Note: the PDK is modified. The flow below ran on ASAP7 with modified .lib files, in which the cells' delays, pin capacitances and power were randomly rescaled. The results are therefore not those of the original ASAP7. The other PDK files (.lef, .gds, wire RC) are unchanged.

**config.mk**
```make
export PLATFORM = asap7
export DESIGN_NAME = asi_w
export DESIGN_NICKNAME = d
export VERILOG_FILES = /design/src/rtl/asi_pkg.sv /design/src/rtl/asi_addr_gen.sv /design/src/rtl/asi_w.sv
export SDC_FILE = /design/constraint.sdc
export NUM_CORES = 1
export LEC_CHECK = 0
export BUFFER_PORTS_ARGS = -buffer_cell BUFx2_ASAP7_75t_R
export CAP_MARGIN = 20
export CORE_ASPECT_RATIO = 1.1
export CORE_UTILIZATION = 55
export CORNER = TC
export CTS_CLUSTER_SIZE = 14
export DETAILED_ROUTE_END_ITERATION = 10
export GPL_TIMING_DRIVEN = 0
export HOLD_SLACK_MARGIN = 6.0
export PLACE_DENSITY = 0.88
export SETUP_SLACK_MARGIN = 30.0
export SLEW_MARGIN = 15
export SYNTH_ARGS = -nofsm -noshare
export SYNTH_HDL_FRONTEND = slang
export SYNTH_SLANG_ARGS = --single-unit
export TC_NLDM_LIB_FILES = /design/modified/asap7sc7p5t_AO_RVT_TT_nldm_211120.lib /design/modified/asap7sc7p5t_INVBUF_RVT_TT_nldm_220122.lib /design/modified/asap7sc7p5t_OA_RVT_TT_nldm_211120.lib /design/modified/asap7sc7p5t_SIMPLE_RVT_TT_nldm_211120.lib /design/modified/asap7sc7p5t_SEQ_RVT_TT_nldm_220123.lib
```
**constraint.sdc**
```tcl
# times in ps, capacitances in fF
create_clock -name ACLK -period 1430 [get_ports ACLK]
set_clock_uncertainty 5 [all_clocks]
set_input_delay 286 -clock ACLK [delete_from_list [all_inputs] [get_ports ACLK]]
set_output_delay 286 -clock ACLK [all_outputs]
set_load 1 [all_outputs]
```
**src/rtl/asi_pkg.sv**
```systemverilog
// Shared types and helpers for the AXI4 slave write path (and the planned read path).
// Burst encodings, response codes, FSM states and the WRAP-length legality check.
package asi_pkg;

   typedef enum logic [1:0] {
      BURST_FIXED = 2'd0,
      BURST_INCR  = 2'd1,
      BURST_WRAP  = 2'd2
   } burst_e;

   localparam logic [1:0] RESP_OKAY   = 2'b00;
   localparam logic [1:0] RESP_EXOKAY = 2'b01;
   localparam logic [1:0] RESP_SLVERR = 2'b10;
   localparam logic [1:0] RESP_DECERR = 2'b11;

   typedef enum logic [1:0] {
      ST_IDLE = 2'd0,
      ST_DATA = 2'd1,
      ST_RESP = 2'd2
   } state_e;

   // WRAP bursts are only defined for 2, 4, 8 or 16 beats
   function automatic logic wrap_len_ok(input logic [31:0] len);
      return (len == 32'd1) || (len == 32'd3) || (len == 32'd7) || (len == 32'd15);
   endfunction

endpackage

```
**src/rtl/asi_addr_gen.sv**
```systemverilog
// Combinational next-beat address for FIXED/INCR/WRAP bursts.
// Shared between the write-side and the planned read-side slave.
module asi_addr_gen
   import asi_pkg::*;
#(
   parameter int AXI_AW     = 32,
   parameter int AXI_LW     = 8,
   parameter int AXI_SW     = 3,
   parameter int AXI_BURSTW = 2
) (
   input  logic [AXI_AW-1:0]     addr,
   input  logic [AXI_SW-1:0]     size,
   input  logic [AXI_LW-1:0]     len,
   input  logic [AXI_BURSTW-1:0] burst,
   output logic [AXI_AW-1:0]     next_addr
);

   logic [AXI_AW-1:0] sz_s;
   logic [AXI_AW-1:0] total_s;
   logic [AXI_AW-1:0] beats_s;

   assign sz_s    = AXI_AW'(1) << size;
   assign beats_s = AXI_AW'(len) + AXI_AW'(1);
   assign total_s = sz_s * beats_s;

   // next address; arithmetic wraps modulo 2^AXI_AW by construction
   always_comb begin
      next_addr = addr;
      case (burst)
         AXI_BURSTW'(BURST_FIXED): next_addr = addr;
         AXI_BURSTW'(BURST_INCR):  next_addr = (addr & ~(sz_s - AXI_AW'(1))) + sz_s;
         AXI_BURSTW'(BURST_WRAP):  next_addr = (addr & ~(total_s - AXI_AW'(1)))
                                             | ((addr + sz_s) & (total_s - AXI_AW'(1)));
         default:                  next_addr = addr;
      endcase
   end

endmodule

```
**src/rtl/asi_w.sv**
```systemverilog
// AXI4 slave write path: one burst at a time onto a simple user write port,
// one B response per burst; malformed bursts are drained and answered SLVERR.
module asi_w
   import asi_pkg::*;
#(
   parameter int AXI_DW     = 128,
   parameter int AXI_AW     = 32,
   parameter int AXI_IW     = 8,
   parameter int AXI_LW     = 8,
   parameter int AXI_SW     = 3,
   parameter int AXI_BURSTW = 2,
   parameter int AXI_BRESPW = 2,
   parameter int AXI_BYTES  = AXI_DW / 8,
   parameter int L          = $clog2(AXI_BYTES)
) (
   input  logic                  ACLK,
   input  logic                  ARESET,
   input  logic [AXI_IW-1:0]     AWID,
   input  logic [AXI_AW-1:0]     AWADDR,
   input  logic [AXI_LW-1:0]     AWLEN,
   input  logic [AXI_SW-1:0]     AWSIZE,
   input  logic [AXI_BURSTW-1:0] AWBURST,
   input  logic                  AWVALID,
   output logic                  AWREADY,
   input  logic [AXI_DW-1:0]     WDATA,
   input  logic [AXI_BYTES-1:0]  WSTRB,
   input  logic                  WLAST,
   input  logic                  WVALID,
   output logic                  WREADY,
   output logic [AXI_IW-1:0]     BID,
   output logic [AXI_BRESPW-1:0] BRESP,
   output logic                  BVALID,
   input  logic                  BREADY,
   output logic                  usr_we,
   output logic [AXI_AW-1:0]     usr_waddr,
   output logic [AXI_DW-1:0]     usr_wdata,
   output logic [AXI_BYTES-1:0]  usr_wstrb,
   output logic                  usr_wlast,
   input  logic                  usr_wready
);

   state_e                  state_r, state_s;
   logic                    awready_r;
   logic [AXI_IW-1:0]       id_r;
   logic [AXI_AW-1:0]       addr_r;
   logic [AXI_LW-1:0]       len_r;
   logic [AXI_SW-1:0]       size_r;
   logic [AXI_BURSTW-1:0]   burst_r;
   logic [AXI_LW-1:0]       cnt_r;
   logic                    err_r;
   logic                    ill_r;
   logic                    bvalid_r;
   logic [AXI_IW-1:0]       bid_r;
   logic [AXI_BRESPW-1:0]   bresp_r;

   logic                    aw_hs_s;
   logic                    w_hs_s;
   logic                    wready_s;
   logic                    last_s;
   logic                    wlast_err_s;
   logic                    ill_aw_s;
   logic [AXI_AW-1:0]       next_addr_s;

   asi_addr_gen #(
      .AXI_AW     (AXI_AW),
      .AXI_LW     (AXI_LW),
      .AXI_SW     (AXI_SW),
      .AXI_BURSTW (AXI_BURSTW)
   ) u_addr_gen (
      .addr      (addr_r),
      .size      (size_r),
      .len       (len_r),
      .burst     (burst_r),
      .next_addr (next_addr_s)
   );

   assign ill_aw_s = (AWSIZE > AXI_SW'(L))
                   || (AWBURST == AXI_BURSTW'(3))
                   || ((AWBURST == AXI_BURSTW'(BURST_WRAP)) && !wrap_len_ok(32'(AWLEN)));

   assign aw_hs_s     = (state_r == ST_IDLE) && AWVALID && awready_r;
   assign last_s      = (cnt_r == len_r);
   assign w_hs_s      = (state_r == ST_DATA) && WVALID && wready_s;
   assign wlast_err_s = (WLAST != last_s);

   // State register
   always_ff @(posedge ACLK or posedge ARESET) begin
      if (ARESET) begin
         state_r <= ST_IDLE;
      end else begin
         state_r <= state_s;
      end
   end

   // Next-state and W-channel ready; illegal bursts drain regardless of the user side
   always_comb begin
      state_s  = state_r;
      wready_s = 1'b0;
      case (state_r)
         ST_IDLE: begin
            if (aw_hs_s) begin
               state_s = ST_DATA;
            end else begin
               state_s = ST_IDLE;
            end
         end
         ST_DATA: begin
            wready_s = ill_r ? 1'b1 : usr_wready;
            if (WVALID && wready_s && last_s) begin
               state_s = ST_RESP;
            end else begin
               state_s = ST_DATA;
            end
         end
         ST_RESP: begin
            if (BREADY) begin
               state_s = ST_IDLE;
            end else begin
               state_s = ST_RESP;
            end
         end
         default: begin
            state_s = ST_IDLE;
         end
      endcase
   end

   // Burst context, beat counter, error tracking and B-channel registers
   always_ff @(posedge ACLK or posedge ARESET) begin
      if (ARESET) begin
         awready_r <= 1'b0;
         id_r      <= '0;
         addr_r    <= '0;
         len_r     <= '0;
         size_r    <= '0;
         burst_r   <= '0;
         cnt_r     <= '0;
         err_r     <= 1'b0;
         ill_r     <= 1'b0;
         bvalid_r  <= 1'b0;
         bid_r     <= '0;
         bresp_r   <= '0;
      end else begin
         awready_r <= (state_s == ST_IDLE);
         if (aw_hs_s) begin
            id_r    <= AWID;
            addr_r  <= AWADDR;
            len_r   <= AWLEN;
            size_r  <= AWSIZE;
            burst_r <= AWBURST;
            cnt_r   <= '0;
            err_r   <= ill_aw_s;
            ill_r   <= ill_aw_s;
         end else if (w_hs_s) begin
            cnt_r  <= cnt_r + AXI_LW'(1);
            addr_r <= next_addr_s;
            err_r  <= err_r | wlast_err_s;
            if (last_s) begin
               bvalid_r <= 1'b1;
               bid_r    <= id_r;
               bresp_r  <= (err_r | wlast_err_s) ? AXI_BRESPW'(RESP_SLVERR)
                                                 : AXI_BRESPW'(RESP_OKAY);
            end
         end else if ((state_r == ST_RESP) && BREADY) begin
            bvalid_r <= 1'b0;
         end
      end
   end

   assign AWREADY   = awready_r;
   assign WREADY    = wready_s;
   assign BVALID    = bvalid_r;
   assign BID       = bid_r;
   assign BRESP     = bresp_r;
   assign usr_we    = w_hs_s && !ill_r;
   assign usr_waddr = addr_r;
   assign usr_wdata = WDATA;
   assign usr_wstrb = WSTRB;
   assign usr_wlast = (state_r == ST_DATA) && last_s;

endmodule

```
**asap7_excerpts/config.mk**
```make
# Some lines of asap7/config.mk
# A value set with ?= is a default, which the design's own settings replace.
export DONT_USE_CELLS          = *x1p*_ASAP7* *xp*_ASAP7*
export DONT_USE_CELLS          += SDF* ICG*
export PLACE_DENSITY ?= 0.60
export MIN_ROUTING_LAYER       ?= M2
export MIN_CLK_ROUTING_LAYER   ?= M4
export MAX_ROUTING_LAYER       ?= M7
```
**asap7_excerpts/tech.lef**
```lef
# Some lines of asap7/lef/asap7_tech_1x_201209.lef
LAYER M1
  TYPE ROUTING ;
  DIRECTION VERTICAL ;
  PITCH 0.036 ;
  WIDTH 0.018 ;
END M1
LAYER M2
  TYPE ROUTING ;
  DIRECTION HORIZONTAL ;
  WIDTH 0.018 ;
  PITCH 0.045 0.036 ;
END M2
LAYER M3
  TYPE ROUTING ;
  DIRECTION VERTICAL ;
  PITCH 0.036 ;
  WIDTH 0.018 ;
END M3
LAYER M4
  TYPE ROUTING ;
  DIRECTION HORIZONTAL ;
  PITCH 0.048 ;
  WIDTH 0.024 ;
END M4
LAYER M5
  TYPE ROUTING ;
  DIRECTION VERTICAL ;
  PITCH 0.048 ;
  WIDTH 0.024 ;
END M5
LAYER M6
  TYPE ROUTING ;
  DIRECTION HORIZONTAL ;
  PITCH 0.064 ;
  WIDTH 0.032 ;
END M6
LAYER M7
  TYPE ROUTING ;
  DIRECTION VERTICAL ;
  PITCH 0.064 ;
  WIDTH 0.032 ;
  TYPE ROUTING ;
  DIRECTION VERTICAL ;
END M7
# Some lines of asap7/lef/asap7sc7p5t_28_R_1x_220121a.lef
SITE asap7sc7p5t
  CLASS CORE ;
  SIZE 0.054 BY 0.270 ;
END asap7sc7p5t
```
**asap7_excerpts/setRC.tcl**
```tcl
# Some lines of asap7/setRC.tcl
# Resistance in kohm and capacitance in fF, per um of wire. Final timing uses extracted values instead.
set_layer_rc -layer M2 -resistance 4.62311E-02 -capacitance 1.84542E-01
set_layer_rc -layer M3 -resistance 3.63251E-02 -capacitance 1.53955E-01
set_layer_rc -layer M4 -resistance 2.03083E-02 -capacitance 1.89434E-01
set_layer_rc -layer M5 -resistance 1.93005E-02 -capacitance 1.71593E-01
set_layer_rc -layer M6 -resistance 1.18619E-02 -capacitance 1.76146E-01
set_layer_rc -layer M7 -resistance 1.25311E-02 -capacitance 1.47030E-01
set_wire_rc -signal -resistance 3.23151E-02 -capacitance 1.73323E-01
set_wire_rc -clock -resistance 5.13971E-02 -capacitance 1.44549E-01
```
**asap7_excerpts/modified/cells.lib**
```liberty
/* modified .lib: these are not the original PDK's values */
/* An excerpt, not the whole library; the values are the modified ones that the flow read. Cells:
   for some kinds of gate, the type with the most instances after synthesis of run 1. Some cells of
   the worst setup path after synthesis of run 1 are included. Some of that path's arcs have their
   delay table, with only the index points near the path's slews and loads. Where several tables fit
   an arc's edges, the slowest sets its delay; tables that set no delay on this path are left out.
   The other tables are samples, cut to their first index points. All files have the units and
   conditions of the first. Other cells, attributes and tables are omitted. */
/* /design/modified/asap7sc7p5t_AO_RVT_TT_nldm_211120.lib (modified) */
library (asap7sc7p5t_AO_RVT_TT_nldm_211120) {
  delay_model : table_lookup;
  capacitive_load_unit (1,ff);
  leakage_power_unit : "1pW";
  time_unit : "1ps";
  voltage_unit : "1V";
  nom_voltage : 0.7;
  lu_table_template (delay_template_7x7_x1) {
    variable_1 : input_net_transition;
    variable_2 : total_output_net_capacitance;
  }
  cell (AO21x1_ASAP7_75t_R) {
    area : 0.08748;
    leakage_power () {
      value : 132.253;
    }
    pin (Y) {
      direction : output;
      function : "(A1 * A2) + (B)";
      timing () {
        related_pin : "A2";
        timing_sense : positive_unate;
        timing_type : combinational;
        cell_rise (delay_template_7x7_x1) {
          index_1 ("5, 10, 20");
          index_2 ("0.72, 1.44");
          values ( \
            "18.1481, 21.7135", \
            "19.7955, 23.3537", \
            "22.9209, 26.4662" \
          );
        }
      }
    }
    pin (A1) {
      direction : input;
      capacitance : 0.561585;
      rise_capacitance : 0.561585;
      fall_capacitance : 0.552954;
    }
    pin (A2) {
      direction : input;
      capacitance : 0.57572;
      rise_capacitance : 0.57572;
      fall_capacitance : 0.575306;
    }
    pin (B) {
      direction : input;
      capacitance : 0.576444;
      rise_capacitance : 0.570155;
      fall_capacitance : 0.576444;
    }
  }
}
/* /design/modified/asap7sc7p5t_INVBUF_RVT_TT_nldm_220122.lib (modified) */
library (asap7sc7p5t_INVBUF_RVT_TT_nldm_211120) {
  lu_table_template (delay_template_7x7_x1) {
    variable_1 : input_net_transition;
    variable_2 : total_output_net_capacitance;
  }
  power_lut_template (power_template_7x7_x1) {
    variable_1 : input_transition_time;
    variable_2 : total_output_net_capacitance;
  }
  cell (BUFx2_ASAP7_75t_R) {
    area : 0.0729;
    leakage_power () {
      value : 181.447;
    }
    pin (Y) {
      direction : output;
      function : "A";
      timing () {
        related_pin : "A";
        timing_sense : positive_unate;
        timing_type : combinational;
        cell_rise (delay_template_7x7_x1) {
          index_1 ("40, 80");
          index_2 ("2.88, 5.76, 11.52");
          values ( \
            "35.0752, 41.9489, 55.0049", \
            "43.4914, 50.4149, 63.5411" \
          );
        }
      }
      internal_power () {
        related_pin : "A";
        rise_power (power_template_7x7_x1) {
          index_1 ("5, 10");
          index_2 ("1.44, 2.88, 5.76");
          values ( \
            "0.158152, 0.165715, 0.172544", \
            "0.154835, 0.16177, 0.169504" \
          );
        }
      }
    }
    pin (A) {
      direction : input;
      capacitance : 0.731962;
      rise_capacitance : 0.731962;
      fall_capacitance : 0.731895;
    }
  }
  cell (INVx1_ASAP7_75t_R) {
    area : 0.04374;
    leakage_power () {
      value : 37.8575;
    }
    pin (Y) {
      direction : output;
      function : "!A";
      timing () {
        related_pin : "A";
        timing_sense : negative_unate;
        timing_type : combinational;
        cell_rise (delay_template_7x7_x1) {
          index_1 ("5, 10");
          index_2 ("0.72, 1.44, 2.88");
          values ( \
            "6.76901, 9.64443, 15.264", \
            "8.52537, 11.3836, 16.9666" \
          );
        }
      }
    }
    pin (A) {
      direction : input;
      capacitance : 0.750113;
      rise_capacitance : 0.750113;
      fall_capacitance : 0.749773;
    }
  }
}
/* /design/modified/asap7sc7p5t_OA_RVT_TT_nldm_211120.lib (modified) */
library (asap7sc7p5t_OA_RVT_TT_nldm_211120) {
  lu_table_template (delay_template_7x7_x1) {
    variable_1 : input_net_transition;
    variable_2 : total_output_net_capacitance;
  }
  cell (OA21x2_ASAP7_75t_R) {
    area : 0.10206;
    leakage_power () {
      value : 192.048;
    }
    pin (Y) {
      direction : output;
      function : "(A1 * B) + (A2 * B)";
    }
    pin (A1) {
      direction : input;
      capacitance : 0.610152;
      rise_capacitance : 0.601859;
      fall_capacitance : 0.610152;
    }
    pin (A2) {
      direction : input;
      capacitance : 0.64338;
      rise_capacitance : 0.642316;
      fall_capacitance : 0.64338;
    }
    pin (B) {
      direction : input;
      capacitance : 0.629919;
      rise_capacitance : 0.629919;
      fall_capacitance : 0.621622;
    }
  }
  cell (OA22x2_ASAP7_75t_R) {
    area : 0.1458;
    pin (Y) {
      direction : output;
      function : "(A1 * B1) + (A1 * B2) + (A2 * B1) + (A2 * B2)";
      timing () {
        related_pin : "B1";
        timing_sense : positive_unate;
        timing_type : combinational;
        when : "(A1 * !A2 * !B2)";
        cell_fall (delay_template_7x7_x1) {
          index_1 ("10, 20, 40");
          index_2 ("1.44, 2.88");
          values ( \
            "37.8068, 42.8904", \
            "41.3902, 46.4661", \
            "48.2691, 53.3679" \
          );
        }
      }
    }
    pin (A1) {
      direction : input;
      capacitance : 0.601959;
      rise_capacitance : 0.594635;
      fall_capacitance : 0.601959;
    }
    pin (A2) {
      direction : input;
      capacitance : 0.644449;
      rise_capacitance : 0.644449;
      fall_capacitance : 0.643805;
    }
    pin (B1) {
      direction : input;
      capacitance : 0.550167;
      rise_capacitance : 0.550079;
      fall_capacitance : 0.550167;
    }
    pin (B2) {
      direction : input;
      capacitance : 0.610125;
      rise_capacitance : 0.610125;
      fall_capacitance : 0.602647;
    }
  }
}
/* /design/modified/asap7sc7p5t_SIMPLE_RVT_TT_nldm_211120.lib (modified) */
library (asap7sc7p5t_SIMPLE_RVT_TT_nldm_211120) {
  lu_table_template (delay_template_7x7_x1) {
    variable_1 : input_net_transition;
    variable_2 : total_output_net_capacitance;
  }
  power_lut_template (power_template_7x7_x1) {
    variable_1 : input_transition_time;
    variable_2 : total_output_net_capacitance;
  }
  cell (AND2x2_ASAP7_75t_R) {
    area : 0.08748;
    leakage_power () {
      value : 152.782;
    }
    pin (Y) {
      direction : output;
      function : "(A * B)";
    }
    pin (A) {
      direction : input;
      capacitance : 0.642824;
      rise_capacitance : 0.642824;
      fall_capacitance : 0.625237;
    }
    pin (B) {
      direction : input;
      capacitance : 0.700008;
      rise_capacitance : 0.699613;
      fall_capacitance : 0.700008;
    }
  }
  cell (AND3x1_ASAP7_75t_R) {
    area : 0.08748;
    pin (Y) {
      direction : output;
      function : "(A * B * C)";
      timing () {
        related_pin : "C";
        timing_sense : positive_unate;
        timing_type : combinational;
        cell_rise (delay_template_7x7_x1) {
          index_1 ("40, 80, 160");
          index_2 ("2.88, 5.76");
          values ( \
            "50.3092, 65.4966", \
            "56.2566, 71.7535", \
            "64.7994, 80.3242" \
          );
        }
      }
    }
    pin (A) {
      direction : input;
      capacitance : 0.784374;
      rise_capacitance : 0.783506;
      fall_capacitance : 0.784374;
    }
    pin (B) {
      direction : input;
      capacitance : 0.73551;
      rise_capacitance : 0.73551;
      fall_capacitance : 0.719664;
    }
    pin (C) {
      direction : input;
      capacitance : 0.734546;
      rise_capacitance : 0.734546;
      fall_capacitance : 0.717238;
    }
  }
  cell (FAx1_ASAP7_75t_R) {
    area : 0.20412;
    pin (CON) {
      direction : output;
      function : "(!A * !B) + (!A * !CI) + (!B * !CI)";
      timing () {
        related_pin : "CI";
        timing_sense : negative_unate;
        timing_type : combinational;
        when : "(A * !B)";
        cell_fall (delay_template_7x7_x1) {
          index_1 ("10, 20");
          index_2 ("2.88, 5.76, 11.52");
          values ( \
            "25.9023, 41.0531, 71.2002", \
            "28.838, 43.8996, 74.1696" \
          );
        }
      }
    }
    pin (SN) {
      direction : output;
      function : "(A * B * !CI) + (A * !B * CI) + (!A * B * CI) + (!A * !B * !CI)";
    }
    pin (A) {
      direction : input;
      capacitance : 2.4664;
      rise_capacitance : 2.46144;
      fall_capacitance : 2.4664;
    }
    pin (B) {
      direction : input;
      capacitance : 2.69556;
      rise_capacitance : 2.69441;
      fall_capacitance : 2.69556;
    }
    pin (CI) {
      direction : input;
      capacitance : 2.01752;
      rise_capacitance : 2.0146;
      fall_capacitance : 2.01752;
    }
  }
  cell (MAJx2_ASAP7_75t_R) {
    area : 0.13122;
    leakage_power () {
      value : 200.574;
    }
    pin (Y) {
      direction : output;
      function : "(A * B) + (A * C) + (B * C)";
    }
    pin (A) {
      direction : input;
      capacitance : 0.806784;
      rise_capacitance : 0.806293;
      fall_capacitance : 0.806784;
    }
    pin (B) {
      direction : input;
      capacitance : 1.52241;
      rise_capacitance : 1.51034;
      fall_capacitance : 1.52241;
    }
    pin (C) {
      direction : input;
      capacitance : 1.29466;
      rise_capacitance : 1.29466;
      fall_capacitance : 1.29354;
    }
  }
  cell (NAND2x1_ASAP7_75t_R) {
    area : 0.08748;
    leakage_power () {
      value : 59.3031;
    }
    pin (Y) {
      direction : output;
      function : "(!A) + (!B)";
      timing () {
        related_pin : "B";
        timing_sense : negative_unate;
        timing_type : combinational;
        cell_fall (delay_template_7x7_x1) {
          index_1 ("5, 10, 20");
          index_2 ("1.44, 2.88");
          values ( \
            "11.8639, 17.565", \
            "14.0761, 19.7479", \
            "17.9591, 24.3116" \
          );
        }
      }
    }
    pin (A) {
      direction : input;
      capacitance : 1.43577;
      rise_capacitance : 1.43577;
      fall_capacitance : 1.38326;
    }
    pin (B) {
      direction : input;
      capacitance : 1.43598;
      rise_capacitance : 1.43382;
      fall_capacitance : 1.43598;
    }
  }
  cell (NOR2x1_ASAP7_75t_R) {
    area : 0.08748;
    leakage_power () {
      value : 68.9328;
    }
    pin (Y) {
      direction : output;
      function : "(!A * !B)";
      timing () {
        related_pin : "A";
        timing_sense : negative_unate;
        timing_type : combinational;
        cell_rise (delay_template_7x7_x1) {
          index_1 ("5, 10, 20");
          index_2 ("0.72, 1.44");
          values ( \
            "10.6356, 13.8507", \
            "12.3586, 15.5991", \
            "15.0944, 18.7002" \
          );
        }
      }
    }
    pin (A) {
      direction : input;
      capacitance : 1.3218;
      rise_capacitance : 1.27214;
      fall_capacitance : 1.3218;
    }
    pin (B) {
      direction : input;
      capacitance : 1.34268;
      rise_capacitance : 1.34268;
      fall_capacitance : 1.33942;
    }
  }
  cell (OR3x1_ASAP7_75t_R) {
    area : 0.08748;
    leakage_power () {
      value : 127.435;
    }
    pin (Y) {
      direction : output;
      function : "(A) + (B) + (C)";
    }
    pin (A) {
      direction : input;
      capacitance : 0.697981;
      rise_capacitance : 0.697981;
      fall_capacitance : 0.695506;
    }
    pin (B) {
      direction : input;
      capacitance : 0.652613;
      rise_capacitance : 0.639257;
      fall_capacitance : 0.652613;
    }
    pin (C) {
      direction : input;
      capacitance : 0.652951;
      rise_capacitance : 0.638348;
      fall_capacitance : 0.652951;
    }
  }
  cell (OR4x1_ASAP7_75t_R) {
    area : 0.10206;
    pin (Y) {
      direction : output;
      function : "(A) + (B) + (C) + (D)";
      timing () {
        related_pin : "D";
        timing_sense : positive_unate;
        timing_type : combinational;
        cell_fall (delay_template_7x7_x1) {
          index_1 ("10, 20, 40, 80");
          index_2 ("1.44, 2.88, 5.76");
          values ( \
            "63.0316, 72.9945, 89.6834", \
            "65.8784, 75.8402, 92.5186", \
            "71.0129, 80.9242, 97.5975", \
            "78.5993, 88.9037, 105.849" \
          );
        }
      }
    }
    pin (A) {
      direction : input;
      capacitance : 0.703487;
      rise_capacitance : 0.703487;
      fall_capacitance : 0.699148;
    }
    pin (B) {
      direction : input;
      capacitance : 0.651189;
      rise_capacitance : 0.638467;
      fall_capacitance : 0.651189;
    }
    pin (C) {
      direction : input;
      capacitance : 0.646377;
      rise_capacitance : 0.633694;
      fall_capacitance : 0.646377;
    }
    pin (D) {
      direction : input;
      capacitance : 0.669334;
      rise_capacitance : 0.654655;
      fall_capacitance : 0.669334;
    }
  }
  cell (TIEHIx1_ASAP7_75t_R) {
    area : 0.04374;
    leakage_power () {
      value : 0.920675;
    }
    pin (H) {
      direction : output;
      function : "1";
    }
  }
  cell (XNOR2x2_ASAP7_75t_R) {
    area : 0.16038;
    leakage_power () {
      value : 302.767;
    }
    pin (Y) {
      direction : output;
      function : "(A * B) + (!A * !B)";
      timing () {
        related_pin : "B";
        timing_sense : positive_unate;
        timing_type : combinational;
        when : "A";
        cell_fall (delay_template_7x7_x1) {
          index_1 ("10, 20, 40");
          index_2 ("1.44, 2.88");
          values ( \
            "40.5418, 45.9018", \
            "44.1363, 49.5056", \
            "50.9773, 56.3321" \
          );
        }
      }
      internal_power () {
        related_pin : "B";
        when : "!A";
        rise_power (power_template_7x7_x1) {
          index_1 ("5, 10, 20");
          index_2 ("1.44, 2.88, 5.76");
          values ( \
            "0.39665, 0.402998, 0.409237", \
            "0.393443, 0.399528, 0.405539", \
            "0.388721, 0.394806, 0.401158" \
          );
        }
      }
    }
    pin (A) {
      direction : input;
      capacitance : 1.06992;
      rise_capacitance : 1.06523;
      fall_capacitance : 1.06992;
    }
    pin (B) {
      direction : input;
      capacitance : 1.03438;
      rise_capacitance : 1.03438;
      fall_capacitance : 0.919347;
    }
  }
}
/* /design/modified/asap7sc7p5t_SEQ_RVT_TT_nldm_220123.lib (modified) */
library (asap7sc7p5t_SEQ_RVT_TT_nldm_220123) {
  lu_table_template (delay_template_7x7) {
    variable_1 : input_net_transition;
    variable_2 : total_output_net_capacitance;
  }
  power_lut_template (passive_power_template_7x1) {
    variable_1 : input_transition_time;
  }
  cell (DFFASRHQNx1_ASAP7_75t_R) {
    area : 0.37908;
    leakage_power () {
      value : 222.187;
    }
    pin (QN) {
      direction : output;
      function : "IQN";
      timing () {
        related_pin : "CLK";
        timing_sense : non_unate;
        timing_type : rising_edge;
        cell_rise (delay_template_7x7) {
          index_1 ("5, 10");
          index_2 ("2.88, 5.76");
          values ( \
            "68.2517, 83.0641", \
            "70.0669, 84.8803" \
          );
        }
      }
    }
    pin (CLK) {
      direction : input;
      capacitance : 0.513818;
      rise_capacitance : 0.513818;
      fall_capacitance : 0.511817;
      internal_power () {
        when : "(!D * !RESETN * !SETN * !QN)";
        rise_power (passive_power_template_7x1) {
          index_1 ("5, 10, 20");
          values ( \
            "0.232302, 0.229774, 0.225528" \
          );
        }
      }
    }
    pin (D) {
      direction : input;
      capacitance : 0.623464;
      rise_capacitance : 0.623464;
      fall_capacitance : 0.620218;
    }
    pin (RESETN) {
      direction : input;
      capacitance : 0.821167;
      rise_capacitance : 0.821167;
      fall_capacitance : 0.81843;
    }
    pin (SETN) {
      direction : input;
      capacitance : 1.19819;
      rise_capacitance : 1.19574;
      fall_capacitance : 1.19819;
    }
    ff (IQN,IQNN) {
      clear : "!SETN";
      clocked_on : "CLK";
      next_state : "!D";
      preset : "!RESETN";
    }
  }
}
```
Results with the modified .lib:
# Cells and area after synthesis of run 1, for the excerpt's cell types
[synth_cells_by_type]
columns = ["lib_cell", "n", "area_um2"]
rows = [
  ["BUFx2", 181, 13.195],
  ["DFFASRHQNx1", 76, 28.810],
  ["INVx1", 76, 3.324],
  ["OA21x2", 68, 6.940],
  ["XNOR2x2", 59, 9.462],
  ["AO21x1", 58, 5.074],
  ["NAND2x1", 58, 5.074],
  ["AND2x2", 56, 4.899],
  ["OR3x1", 54, 4.724],
  ["AND3x1", 41, 3.587],
  ["OR4x1", 25, 2.552],
  ["NOR2x1", 24, 2.100],
  ["MAJx2", 8, 1.050],
  ["FAx1", 6, 1.225],
  ["OA22x2", 6, 0.875],
  ["TIEHIx1", 1, 0.044],
  ["types not in the excerpt (33)", 201, 25.909],
  ["all cells", 998, 118.842],
]

# Worst setup path after synthesis of run 1, arc by arc
# OpenSTA, ideal clock, no wires.
[synth_path_start]
kind = "flip-flop to flip-flop"
launch_clk_at_ps = 0.0
[synth_path_arcs]
columns = ["lib_cell", "pins", "edge_in_out", "input_transition_ps", "fanout", "load_fF", "arc_delay_ps"]
rows = [
  ["DFFASRHQNx1", "CLK->QN", "rise->rise", 0.0, 4, 3.87, 71.5],
  ["BUFx2", "A->Y", "rise->rise", 49.9, 10, 8.12, 49.4],
  ["AND3x1", "C->Y", "rise->rise", 44.8, 4, 3.45, 54.1],
  ["BUFx2", "A->Y", "rise->rise", 46.6, 10, 7.37, 47.0],
  ["AND2x2", "B->Y", "rise->rise", 41.1, 1, 2.01, 39.5],
  ["FAx1", "CI->CON", "rise->fall", 19.3, 3, 4.61, 37.7],
  ["FAx1", "CI->CON", "fall->rise", 71.3, 3, 3.61, 57.4],
  ["MAJx2", "B->Y", "rise->rise", 81.4, 1, 0.58, 37.1],
  ["AO21x1", "A2->Y", "rise->rise", 9.7, 1, 1.43, 23.2],
  ["NAND2x1", "B->Y", "rise->fall", 18.9, 4, 2.58, 22.5],
  ["OA21x2", "A2->Y", "fall->fall", 30.4, 1, 0.64, 40.7],
  ["OA21x2", "A2->Y", "fall->fall", 12.6, 1, 0.55, 32.8],
  ["OA22x2", "B1->Y", "fall->fall", 11.6, 2, 1.93, 40.1],
  ["AO211x2", "A2->Y", "fall->fall", 19.7, 6, 4.08, 35.9],
  ["OR4x1", "D->Y", "fall->fall", 21.6, 6, 4.27, 84.3],
  ["OR2x2", "A->Y", "fall->fall", 57.0, 3, 1.97, 54.5],
  ["OR3x1", "C->Y", "fall->fall", 21.3, 1, 0.92, 48.9],
  ["XNOR2x2", "B->Y", "fall->fall", 20.9, 1, 1.44, 44.4],
  ["NAND2x1", "B->Y", "fall->rise", 18.5, 1, 0.63, 17.0],
  ["OA21x2", "B->Y", "rise->rise", 31.6, 1, 0.62, 35.2],
]
[synth_path_end]
t_arrival_ps = 873.3
required_time_ps = 1402.1
path_slack_ps = 528.8

Results with the modified .lib:
==> results of run 1 <==
[per-layer routing]
metal	wire [microns]	track usage [%]
M7	0	0
M6	3	0
M5	200	5.06
M4	472	4.85
M3	1450	25.7
M2	932	27.3
[cell families after synthesis]
family	Yosys count	synth area share [%]
and+or+nand+nor	331	26.1
AOI/OAI and AO/OA	235	22.9
other	2	0.0736
DFF	76	24.2
buffers and inverters	265	14.6
xor gates and xnor gates	75	10.1
adders and majority gates	14	1.91
[layout make-up]
class | count | area share, %
Timing Repair Buffer | 251 | 12.9
Tie cell | 77 | 2.30
Inverter | 76 | 2.29
Multi-Input combinational cell | 655 | 49.7
Buffer | 189 | 9.61
Tap cell | 112 | 2.23
Clock inverter | 4 | 0.219
Clock buffer | 12 | 1.02
Sequential cell | 76 | 19.7
[registers in the layout, indices dropped and copies added, names as in the netlist, 2 cells and up]
signal	count
state_r	2
cnt_r	8
usr_waddr	32
BID	8
burst_r	2
id_r	8
size_r	3
len_r	8
[cell usage after synthesis, types with 5 or more instances]
| cell | n |
|---|---|
| BUFx2 | 181 |
| DFFASRHQNx1 | 76 |
| INVx1 | 76 |
| OA21x2 | 68 |
| XNOR2x2 | 59 |
| AO21x1 | 58 |
| NAND2x1 | 58 |
| AND2x2 | 56 |
| OR3x1 | 54 |
| AND3x1 | 41 |
| OR2x2 | 32 |
| OR4x1 | 25 |
| NOR2x1 | 24 |
| OAI21x1 | 19 |
| AO32x1 | 16 |
| OA211x2 | 16 |
| XOR2x2 | 15 |
| AND4x1 | 10 |
| NOR3x1 | 10 |
| AOI21x1 | 9 |
| AO221x1 | 8 |
| AOI211x1 | 8 |
| MAJx2 | 8 |
| AOI22x1 | 6 |
| FAx1 | 6 |
| OA22x2 | 6 |
| OR5x1 | 6 |
| AND5x1 | 5 |
| AO211x2 | 5 |
| AO22x1 | 5 |
| BUFx3 | 5 |
[stage by stage]
stage | hold slack (ps) | instance area [sq um] | utilization [%] | instances
after floorplan | 56.0 | 122 | - | 1073
after global placement | 58.1 | 144 | 67.9 | 1434
after detailed placement | 58.5 | 144 | 68.3 | 1436
after CTS | 57.2 | 146 | 69.1 | 1452
after global routing | 58.9 | 146 | 69.1 | 1452
final | 57.7 | 146 | 69.1 | 1452
[worst max path at each step]
| stage | slack (ps) | endpoint |
|---|---|---|
| finish | 440 | usr_waddr[27]$_DFFE_PP0P_ |
| global route | 420 | usr_waddr[27]$_DFFE_PP0P_ |
| CTS | 454 | usr_waddr[27]$_DFFE_PP0P_ |
| detailed placement | 459 | usr_waddr[27]$_DFFE_PP0P_ |
| global placement | 464 | usr_waddr[27]$_DFFE_PP0P_ |
| floorplan | 529 | usr_waddr[27]$_DFFE_PP0P_ |
[power groups by stage]
stage	registers, mW	logic (mW)	clock network (mW)
finish	0.106	0.590	0.0448
global route	0.108	0.611	0.0465
CTS	0.106	0.588	0.0448
detailed placement	0.108	0.587	0
global placement	0.107	0.580	0
floorplan	0.104	0.517	0
[layout by cell type (no fill, tap or decap), drive strengths merged, types with 43 or more instances in the layout]
cell,n
BUF,452
INV,80
DFFASRHQN,76
TIEHI,76
OA21,68
XNOR2,60
NAND2,58
AO21,58
AND2,56
OR3,55
AND3,43
==> metrics.md, run 1 <==
| Metric | Value |
|---|---|
| Status | `finished, final reports clean` |
| Gpl congestion | `0.609` |
| Pins Over Slew Limit | `0` |
| Syn Inst Count | `998` |
| Die Area | `roughly 280 sq um` |
| Synth top area cells | `DFFASRHQNx1 24%, BUFx2 11%, XNOR2x2 8.0%, OA21x2 5.8%, AO21x1 4.3%` |
| DRT Wirelength | `3.06 mm` |
| Reg2reg path depth | `18` |
| Starting Density | `a little under three fifths` |
| Row count | `56` |
| Worst reg2reg setup slack | `440 ps` |
| Critical path's slowest cell | `OR4x1` |
| FF+latch area | `28.8 sq um` |
| Worst setup margin | `between 400 and 500 ps` |
| Setup-failing EPs final | `0` |
| DR vias/cell | `~7.3` |
| Psw | `about 0.35 mW` |
| Seq pwr share | `14.3%` |
| Min-delay src | `BRESP[1]$_DFFE_PP0P_` |
| Number of cells on the critical path | `18` |
| Post-DP HPWL | `2.58 mm` |
| Average instance area after synthesis | `0.119 sq um` |
| Cell Area, Synth | `about 120 sq um` |
| Worst Setup SP | `size_r[2]$_DFFE_PP0P_` |
| Clock slew at the register clock pins of the worst setup and hold paths | `31 ps` |
| Layout area overhead | `23.0%` |
| CTS tree | `built` |
| Final hold violations | `0` |
| Area leader, netlist | `DFFASRHQNx1` |
| CP cell instances | `INVx1, OR3x1, INVx1, FAx1, FAx1, MAJx2, AO21x1, NAND2x1, OA21x2, OA21x2, OA22x2, AO211x2, OR4x1, OR2x2, OR3x1, XNOR2x2, NAND2x1, OA21x2` |
| Vias | `10553` |
| Post-cts sizing count | `0` |
| Total power | `0.741 mW` |
| Unrepaired setup endpoints after global routing | `no` |
| Asr flop ratio synth | `100%` |
| Capture point of the worst reg-to-reg path | `usr_waddr[27]$_DFFE_PP0P_` |
| Fin crit share | `69.2%` |
| Logic pwr share | `around four fifths` |
| PortBufs | `249` |
| Worst skew pair latency | `80 ps` |
| CP delay by family, top | `simple AND/OR/NAND/NOR gates` |
| Vias in the first global route | `9941` |
| Layout cell share with drive strength beyond 1 | `55.0%` |
| Filler cells | `1092` |
| DR iter-0 viols | `~270` |
| # IOs | `between 300 and 400` |
| Worst path most repeated cell | `OA21x2` |
| DP Worst Slack | `459 ps` |
| Max Root-Sink Buffers | `2` |
| Number of buffers created by CTS | `9` |
| CTS H-Tree Depth | `3` |
| Sw frac | `47.4%` |
| Max Freq | `slightly above 1 GHz` |
| Die height | `17.4 microns` |
| CP peak stage delay | `between 80 and 90 ps` |
| Setup Buffers After CTS | `0` |
| #FFs+latches synth | `76` |
| Diodes inserted | `0` |
| Slew of the pin with the lowest slew margin | `120 ps` |
| Multi-input logic area | `72.6 sq um` |
| Yosys warning total | `1` |
| Die X | `16.0 microns` |
| Routed wire length per instance | `2.11 microns` |
| Clk sink count | `76` |
| Crit path max fanout | `9` |
| Tot GR Track Use | `12.8%` |
| Root Buffer | `BUFx4` |
| Worst Hold Endpoint | `BRESP[1]$_DFFE_PP0P_` |
| CP Class | `register to register` |
| Clock share of power | `6.0%` |
| Crit path DAT | `about 1000 ps` |
| Worst hold stages | `1` |
| Leak Pwr | `around 150 nW` |
| CP Capture Type | `register` |
| Nets | `1545` |
| DRT Pass-1 Iters | `4` |
| Pin count of the biggest net entering global routing | `35` |
| Overflow after GRT | `0` |
| Most common flop cell mapped by yosys | `DFFASRHQNx1` |
| Number of remaining DRC errors | `0` |
| Worst VDD drop | `2220 uV` |
| Sequential element share of the synthesized area | `~24%` |
| P per Cell Area | `5070 nW/um^2` |
| Hold WC Path Type | `register to register` |
| Slew HR | `62.5%` |
| Setup crit start kind | `register` |
| Max-cap viol count | `0` |
| Setup TNS | `0 ps` |
| Post-synth cell types | `between 40 and 50` |
| First-pass GRT wire length | `about 4.7 mm` |
| Yosys top cell area share | `24.2%` |
| Min cycle time layout | `990 ps` |
| Internal power | `0.390 mW` |
| Routed Antenna Nets | `0` |
| Core area | `roughly 210 sq um` |
| Reg2Reg Launch Point | `size_r[2]$_DFFE_PP0P_` |
| Post-CTS Hold Fix Bufs | `0` |
| Req. time, crit path | `1487 ps` |
| Crit path buffers/inverters | `2` |
Note: power is estimated with default switching activity, not from simulation.
==> inputs of run 2 (changes only) <==
--- a/config.mk
+++ b/config.mk
@@ -8,13 +8,13 @@
 export BUFFER_PORTS_ARGS = -buffer_cell BUFx2_ASAP7_75t_R
 export CAP_MARGIN = 20
 export CORE_ASPECT_RATIO = 1.1
-export CORE_UTILIZATION = 55
+export CORE_UTILIZATION = 46
 export CORNER = TC
 export CTS_CLUSTER_SIZE = 14
 export DETAILED_ROUTE_END_ITERATION = 10
 export GPL_TIMING_DRIVEN = 0
 export HOLD_SLACK_MARGIN = 6.0
-export PLACE_DENSITY = 0.88
+export PLACE_DENSITY = 0.79
 export SETUP_SLACK_MARGIN = 30.0
 export SLEW_MARGIN = 15
 export SYNTH_ARGS = -nofsm -noshare
==> constraint.sdc (replaced) <==
# times in ps, capacitances in fF
create_clock -name ACLK -period 870 [get_ports ACLK]
set_clock_uncertainty 5 [all_clocks]
set_input_delay 174 -clock ACLK [delete_from_list [all_inputs] [get_ports ACLK]]
set_output_delay 174 -clock ACLK [all_outputs]
set_load 1 [all_outputs]
Results with the modified .lib:
==> run 2 against run 1 <==
The flow now finishes with violations (negative setup slack). Critical path depth unchanged. Combinational power increased by 85%. Die area increased by 17%. Cell count increased by 4.7%. Sequential power increased by 63%. Global-route usage decreased by 1.6 points. Core utilization decreased by 9.5 points. Power increased by 80%.
==> metrics.md, run 2 (synthesis results as in run 1) <==
| Metric | Value |
|---|---|
| Vias in the first global route | `9874 (was 9941)` |
| Die Area | `327 sq um (was 279 sq um)` |
| Critical path's slowest cell | `OR5x1 (was OR4x1)` |
| Vias | `10774 (was 10553)` |
| Multi-input logic area | `73.1 sq um (was 72.6 sq um)` |
| Most frequent cells in the layout | `427 x BUFx2, 76 x DFFASRHQNx1, 76 x TIEHIx1, 72 x INVx1, 68 x OA21x2 (was 431 x BUFx2, 76 x DFFASRHQNx1, 76 x TIEHIx1, 75 x INVx1, 68 x OA21x2)` |
| Req. time, crit path | `925 ps (was 1487 ps)` |
| CP Capture Type | `register (unchanged)` |
| Die height | `18.9 microns (was 17.4 microns)` |
| Die X | `17.3 microns (was 16.0 microns)` |
| Core area | `256 sq um (was 211 sq um)` |
| CP Class | `register to register (unchanged)` |
| Layout area overhead | `28.4% (was 23.0%)` |
| Tot GR Track Use | `11.2% (was 12.8%)` |
| Pins Over Slew Limit | `0 (unchanged)` |
| Placed insts | `1448 (was 1436)` |
| Capture point of the worst reg-to-reg path | `usr_waddr[14]$_DFFE_PP0P_ (was usr_waddr[27]$_DFFE_PP0P_)` |
| Number of buffers created by CTS | `9 (unchanged)` |
| Clock slew at the register clock pins of the worst setup and hold paths | `31 ps (about the same)` |
| CP peak stage delay | `96 ps (was 90 ps)` |
| Layout cell share with drive strength beyond 1 | `57.9% (was 55.0%)` |
| Fin crit share | `100% (was 69.2%)` |
| Max-cap viol count | `0 (unchanged)` |
| DR iter-0 viols | `226 (was 273)` |
| Total power | `1.33 mW (was 0.741 mW)` |
| Routed Antenna Nets | `0 (unchanged)` |
| Gpl congestion | `0.593 (was 0.609)` |
| Root Buffer | `BUFx4 (unchanged)` |
| Diodes inserted | `0 (unchanged)` |
| Reg2Reg Launch Point | `len_r[4]$_DFFE_PP0P_ (was size_r[2]$_DFFE_PP0P_)` |
| Filler cells | `1355 (was 1092)` |
| Worst path most repeated cell | `BUFx6f (was OA21x2)` |
| DP Worst Slack | `-56.8 ps (was 459 ps)` |
| Setup crit start kind | `register (unchanged)` |
| First-pass GRT wire length | `4.84 mm (was 4.71 mm)` |
| # IOs | `395 (unchanged)` |
| CTS H-Tree Depth | `3 (unchanged)` |
| Slew of the pin with the lowest slew margin | `118 ps (was 120 ps)` |
| Commonest non-fill, non-tap cell in the layout | `BUFx2 (unchanged)` |
| Max reg flops | `32 (unchanged)` |
| Finished Layout Cells | `1520 (was 1452)` |
| DR vias/cell | `7.09 (was 7.27)` |
| Post-DP HPWL | `2.62 mm (was 2.58 mm)` |
| FF+latch area | `28.8 sq um (unchanged)` |
| Overflow after GRT | `0 (unchanged)` |
| Status | `finished, violations left (was finished, final reports clean)` |
| Worst setup margin | `-2.01 ps (was 440 ps)` |
| PortBufs | `249 (unchanged)` |
| Worst Setup SP | `len_r[4]$_DFFE_PP0P_ (was size_r[2]$_DFFE_PP0P_)` |
| Worst skew pair latency | `80 ps (about the same)` |
| Setup-failing EPs final | `1 (was 0)` |
| Worst reg2reg setup slack | `-2 ps (was 440 ps)` |
| Hold WC Path Type | `register to register (unchanged)` |
| Fin area | `153 sq um (was 146 sq um)` |
| CP cell instances | `BUFx6f, OR5x1, BUFx6f, BUFx6f, AND2x2, OA33x2, NAND3x1, BUFx3, XNOR2x2, OR3x1, AND3x2, AO32x1, AO221x1, AO21x1, AO32x1, XOR2x2, AO211x2, AO211x2 (was INVx1, OR3x1, INVx1, FAx1, FAx1, MAJx2, AO21x1, NAND2x1, OA21x2, OA21x2, OA22x2, AO211x2, OR4x1, OR2x2, OR3x1, XNOR2x2, NAND2x1, OA21x2)` |
| Placed inst area | `145 sq um (was 144 sq um)` |
| Worst hold stages | `1 (unchanged)` |
| Number of remaining DRC errors | `0 (unchanged)` |
| Min-delay src | `BRESP[1]$_DFFE_PP0P_ (unchanged)` |
| DRT Wirelength | `3.21 mm (was 3.06 mm)` |
| DRT Pass-1 Iters | `4 (unchanged)` |
| Row count | `62 (was 56)` |
| Clk sink count | `76 (unchanged)` |
| CTS tree | `built (unchanged)` |
| P per Cell Area | `8740 nW/um^2 (was 5070 nW/um^2)` |
| Worst VDD drop | `4170 uV (was 2220 uV)` |
| Routed wire length per instance | `2.11 microns (about the same)` |
| Pin count of the biggest net entering global routing | `33 (was 35)` |
| Failing checks | `negative setup slack` |
| Min cycle time layout | `872 ps (was 990 ps)` |
| Max Root-Sink Buffers | `2 (unchanged)` |
| Nets | `1601 (was 1545)` |
| Final hold violations | `0 (unchanged)` |
| Unrepaired setup endpoints after global routing | `yes (was no)` |
| Worst Hold Endpoint | `BRESP[1]$_DFFE_PP0P_ (unchanged)` |
| Starting Density | `46.5% (was 56.2%)` |
| Crit path DAT | `927 ps (was 1046 ps)` |
| Slew HR | `63.2% (was 62.5%)` |
| Max Freq | `1.15 GHz (was 1.01 GHz)` |
| Crit path max fanout | `6 (was 9)` |
| Leak Pwr | `161 nW (was 145 nW)` |
| Post-CTS Hold Fix Bufs | `0 (unchanged)` |
| Reg2reg path depth | `18 (unchanged)` |
## run 2: worst max-delay path by stage
stage,end,depth (start not counted)
final,usr_waddr[14]$_DFFE_PP0P_,18
after global routing,usr_waddr[14]$_DFFE_PP0P_,17
after CTS,usr_waddr[14]$_DFFE_PP0P_,17
after detailed placement,usr_waddr[27]$_DFFE_PP0P_,18
after global placement,usr_waddr[27]$_DFFE_PP0P_,18
after floorplan,usr_waddr[13]$_DFFE_PP0P_,15
## run 2: final cells by class
class,count,share of cell area [%]
Tie cell,77,2.21
Inverter,76,2.25
Timing Repair Buffer,307,15.7
Clock buffer,12,0.974
Multi-Input combinational cell,655,47.9
Buffer,189,9.53
Sequential cell,76,18.9
Tap cell,124,2.37
Clock inverter,4,0.210
## run 2: timing repair
action,4_1_cts,5_1_grt
pin swaps,34,30
resized for setup,18,7
setup buffers,37,19
setup endpoints to repair,14,11
## run 2: report_power, final
group,internal [mW],leakage (nW),switching (mW)
sequential,0.128,9.69,0.0444
clock,0.0302,2.78,0.0426
combinational,0.565,149,0.524
## run 2: per-layer routing
layer	up-vias	part of all wire [%]	global-route usage [%]	wire length [microns]
M7	-	0	0	0
M6	4	0	0	0
M5	4	6.7	4.58	214
M4	237	15	4.68	469
M3	994	47	22.4	1520
M2	5530	31	23.5	1010
M1	4005	-	-	-
## run 2: critical path: cells and delay by family (launching register included)
| family | cells | cell delay [ps] |
|---|---|---|
| compound gates | 7 | 274 |
| simple gates | 5 | 258 |
| buf+inv | 4 | 125 |
| xor+xnor | 2 | 113 |
| flops | 1 | 72 |
## run 2: stage by stage
step                      hold slack [ps]  TNS, ps  util, %
after floorplan                      56.0        0        -
final                                57.6    -2.01     59.7
after CTS                            57.8    -3.02     58.8
after global placement               58.2     -312     56.3
after detailed placement             59.0     -353     56.6
after global routing                 59.2    -46.8     59.7
==> inputs of run 3 (changes only) <==
--- a/config.mk
+++ b/config.mk
@@ -12,7 +12,7 @@
 export CORNER = TC
 export CTS_CLUSTER_SIZE = 14
 export DETAILED_ROUTE_END_ITERATION = 10
-export GPL_TIMING_DRIVEN = 0
+export GPL_TIMING_DRIVEN = 1
 export HOLD_SLACK_MARGIN = 6.0
 export PLACE_DENSITY = 0.79
 export SETUP_SLACK_MARGIN = 30.0
Results with the modified .lib:
==> run 3 against run 2 <==
Worst setup slack improved by 32 ps. Power down 4.6%. Largest cell class unchanged. Combinational power is 6% lower. The flow now finishes without violations. Clock power grew 3.2%. Critical path depth down 3. Design area is 15% lower. Flip-flop and latch count is the same. Global-route usage shrank 2.1 points. First-iteration DRC count grew 7.5%. Cell count is 21% lower.
==> metrics.md, run 3 (synthesis results as in run 1) <==
| Metric | Value |
|---|---|
| Vias | `9250 (was 10774)` |
| Min cycle time layout | `840 ps (was 872 ps)` |
| Clock slew at the register clock pins of the worst setup and hold paths | `33 ps (was 31 ps)` |
| Setup TNS | `0 ps (was -2.01 ps)` |
| Placed inst area | `123 sq um (was 145 sq um)` |
| Pin count of the biggest net entering global routing | `50 (was 33)` |
| P per Cell Area | `9870 nW/um^2 (was 8740 nW/um^2)` |
| Pins Over Slew Limit | `0 (unchanged)` |
| Most frequent cells in the layout | `107 x BUFx2, 76 x DFFASRHQNx1, 76 x TIEHIx1, 73 x INVx1, 68 x OA21x2 (was 427 x BUFx2, 76 x DFFASRHQNx1, 76 x TIEHIx1, 72 x INVx1, 68 x OA21x2)` |
| Wl on M2 | `870 microns (was 1.01 mm)` |
| Starting Density | `46.5% (unchanged)` |
| M4 WL post-DR | `293 microns (was 469 microns)` |
| Final hold violations | `0 (unchanged)` |
| Number of remaining DRC errors | `0 (unchanged)` |
| DR vias/cell | `7.67 (was 7.09)` |
| Slew HR | `23.2% (was 63.2%)` |
| CP Capture Type | `register (unchanged)` |
| Fin Hold WS | `57.7 ps (was 57.6 ps)` |
| Capture point of the worst reg-to-reg path | `usr_waddr[13]$_DFFE_PP0P_ (was usr_waddr[14]$_DFFE_PP0P_)` |
| Setup-failing EPs final | `0 (was 1)` |
| Diodes inserted | `0 (unchanged)` |
| Clk sink count | `76 (unchanged)` |
| CP peak stage delay | `95 ps (was 96 ps)` |
| PortBufs | `105 (was 249)` |
| Worst skew pair latency | `81 ps (was 80 ps)` |
| CTS H-Tree Depth | `3 (unchanged)` |
| Reg2Reg Launch Point | `len_r[1]$_DFFE_PP0P_ (was len_r[4]$_DFFE_PP0P_)` |
| Layout area overhead | `8.58% (was 28.4%)` |
| # IOs | `395 (unchanged)` |
| CP Class | `register to register (unchanged)` |
| Reg2reg path depth | `15 (was 18)` |
| Fin area | `129 sq um (was 153 sq um)` |
| Critical path's slowest cell | `OR5x1 (unchanged)` |
| Routed Antenna Nets | `0 (unchanged)` |
| Setup crit start kind | `register (unchanged)` |
| Die height | `18.9 microns (unchanged)` |
| Placed insts | `1153 (was 1448)` |
| Slew of the pin with the lowest slew margin | `246 ps (was 118 ps)` |
| Core area | `256 sq um (unchanged)` |
| Total power | `1.27 mW (was 1.33 mW)` |
| Max Freq | `1.19 GHz (was 1.15 GHz)` |
| Post-CTS Hold Fix Bufs | `0 (unchanged)` |
| Status | `finished, final reports clean (was finished, violations left)` |
| Overflow after GRT | `0 (unchanged)` |
| Vias in the first global route | `8027 (was 9874)` |
| Root Buffer | `BUFx4 (unchanged)` |
| Highest routed layer | `M6` |
| Layout cell share with drive strength beyond 1 | `45.6% (was 57.9%)` |
| Worst Hold Endpoint | `BRESP[1]$_DFFE_PP0P_ (unchanged)` |
| Worst reg2reg setup slack | `30 ps (was -2 ps)` |
| Final Core Density | `50.4% (was 59.7%)` |
| DP Worst Slack | `9.72 ps (was -56.8 ps)` |
| Crit path max fanout | `8 (was 6)` |
| DRT Pass-1 Iters | `4 (unchanged)` |
| Number of buffers created by CTS | `9 (unchanged)` |
| Req. time, crit path | `939 ps (was 925 ps)` |
| Routed wire length per instance | `2.15 microns (was 2.11 microns)` |
| Finished Layout Cells | `1206 (was 1520)` |
| Min-delay src | `BRESP[1]$_DFFE_PP0P_ (unchanged)` |
| Commonest non-fill, non-tap cell in the layout | `BUFx2 (unchanged)` |
| First-pass GRT wire length | `3.96 mm (was 4.84 mm)` |
| Tot GR Track Use | `9.12% (was 11.2%)` |
| CP cell instances | `OR5x1, BUFx6f, OR2x6, AND3x1, OR4x2, OA211x2, OR4x2, AND3x2, XNOR2x1, OA21x2, AND3x2, AOI211x1, AO211x2, OR4x1, OA211x2 (was BUFx6f, OR5x1, BUFx6f, BUFx6f, AND2x2, OA33x2, NAND3x1, BUFx3, XNOR2x2, OR3x1, AND3x2, AO32x1, AO221x1, AO21x1, AO32x1, XOR2x2, AO211x2, AO211x2)` |
| Die Area | `327 sq um (unchanged)` |
| Gpl congestion | `0.619 (was 0.593)` |
| Worst VDD drop | `3910 uV (was 4170 uV)` |
| CTS tree | `built (unchanged)` |
| Die X | `17.3 microns (unchanged)` |
| Leak Pwr | `129 nW (was 161 nW)` |
| Worst hold stages | `1 (unchanged)` |
| Worst setup margin | `29.5 ps (was -2.01 ps)` |
| Post-DP HPWL | `2.02 mm (was 2.62 mm)` |
| DR iter-0 viols | `243 (was 226)` |
| Unrepaired setup endpoints after global routing | `yes (unchanged)` |
| DRT Wirelength | `2.60 mm (was 3.21 mm)` |
| Max-cap viol count | `0 (unchanged)` |
| Row count | `62 (unchanged)` |
| Max reg flops | `32 (unchanged)` |
| Hold WC Path Type | `register to register (unchanged)` |
| Max Root-Sink Buffers | `2 (unchanged)` |
| Fin crit share | `96.6% (was 100%)` |
| Crit path DAT | `909 ps (was 927 ps)` |
| Routed wl M3 | `1.30 mm (was 1.52 mm)` |
| Nets | `1287 (was 1601)` |
==> run 3: cell count changes in the layout (fill, tap and decap cells not counted), moves of 2 or more <==
| cell | previous run | this run |
|---|---|---|
| BUFx2 | 427 | 107 |
| BUFx16f | 3 | 1 |
| AND3x4 | 3 | 1 |
| BUFx3 | 54 | 67 |
| BUFx6f | 14 | 8 |
==> run 3: layout make-up <==
class,instances,area [sq um]
Sequential cell,76,28.8
Timing Repair Buffer,182,14.8
Tap cell,124,3.62
Clock inverter,5,0.452
Tie cell,77,3.37
Clock buffer,11,1.41
Fill cell,1269,127
Multi-Input combinational cell,655,73.2
Inverter,76,3.38
==> run 3: worst max-delay path by stage <==
stage / slack, ps / startpoint / cells after the start / to
floorplan: 2 / len_r[3]$_DFFE_PP0P_ / 15 / usr_waddr[13]$_DFFE_PP0P_
global placement: 19 / len_r[3]$_DFFE_PP0P_ / 15 / usr_waddr[13]$_DFFE_PP0P_
detailed placement: 10 / len_r[3]$_DFFE_PP0P_ / 15 / usr_waddr[13]$_DFFE_PP0P_
CTS: 30 / len_r[3]$_DFFE_PP0P_ / 16 / usr_waddr[13]$_DFFE_PP0P_
global route: 14 / len_r[1]$_DFFE_PP0P_ / 17 / usr_waddr[14]$_DFFE_PP0P_
finish: 30 / len_r[1]$_DFFE_PP0P_ / 15 / usr_waddr[13]$_DFFE_PP0P_
==> run 3: report_power, final <==
group	internal, mW	switching, mW	leakage (nW)	total (mW)
Combinational	0.526	0.497	116	1.02
Sequential	0.128	0.0465	9.69	0.175
Clock	0.0301	0.0450	2.82	0.0751
==> run 3: critical path, delay by kind of cell, from the launching register on <==
kind	cells	cell delay (ps)
simple gates	8	467
compound gates	5	213
flops	1	76
buf+inv	1	37
xor+xnor	1	31
==> run 3: what timing repair did <==
| action | in CTS | in global routing |
|---|---|---|
| endpoints found under the setup margin | 5 | 9 |
| gates cloned | 0 | 2 |
| pin swaps | 11 | 33 |
| gates resized for setup | 4 | 9 |
| setup buffers | 11 | 24 |
==> run 3: layer usage <==
metal	up-vias	track usage, %
M5	54	2.58
M4	269	2.19
M3	700	18.9
M7	-	0
M6	0	0.653
M1	3376	-
M2	4851	20.3
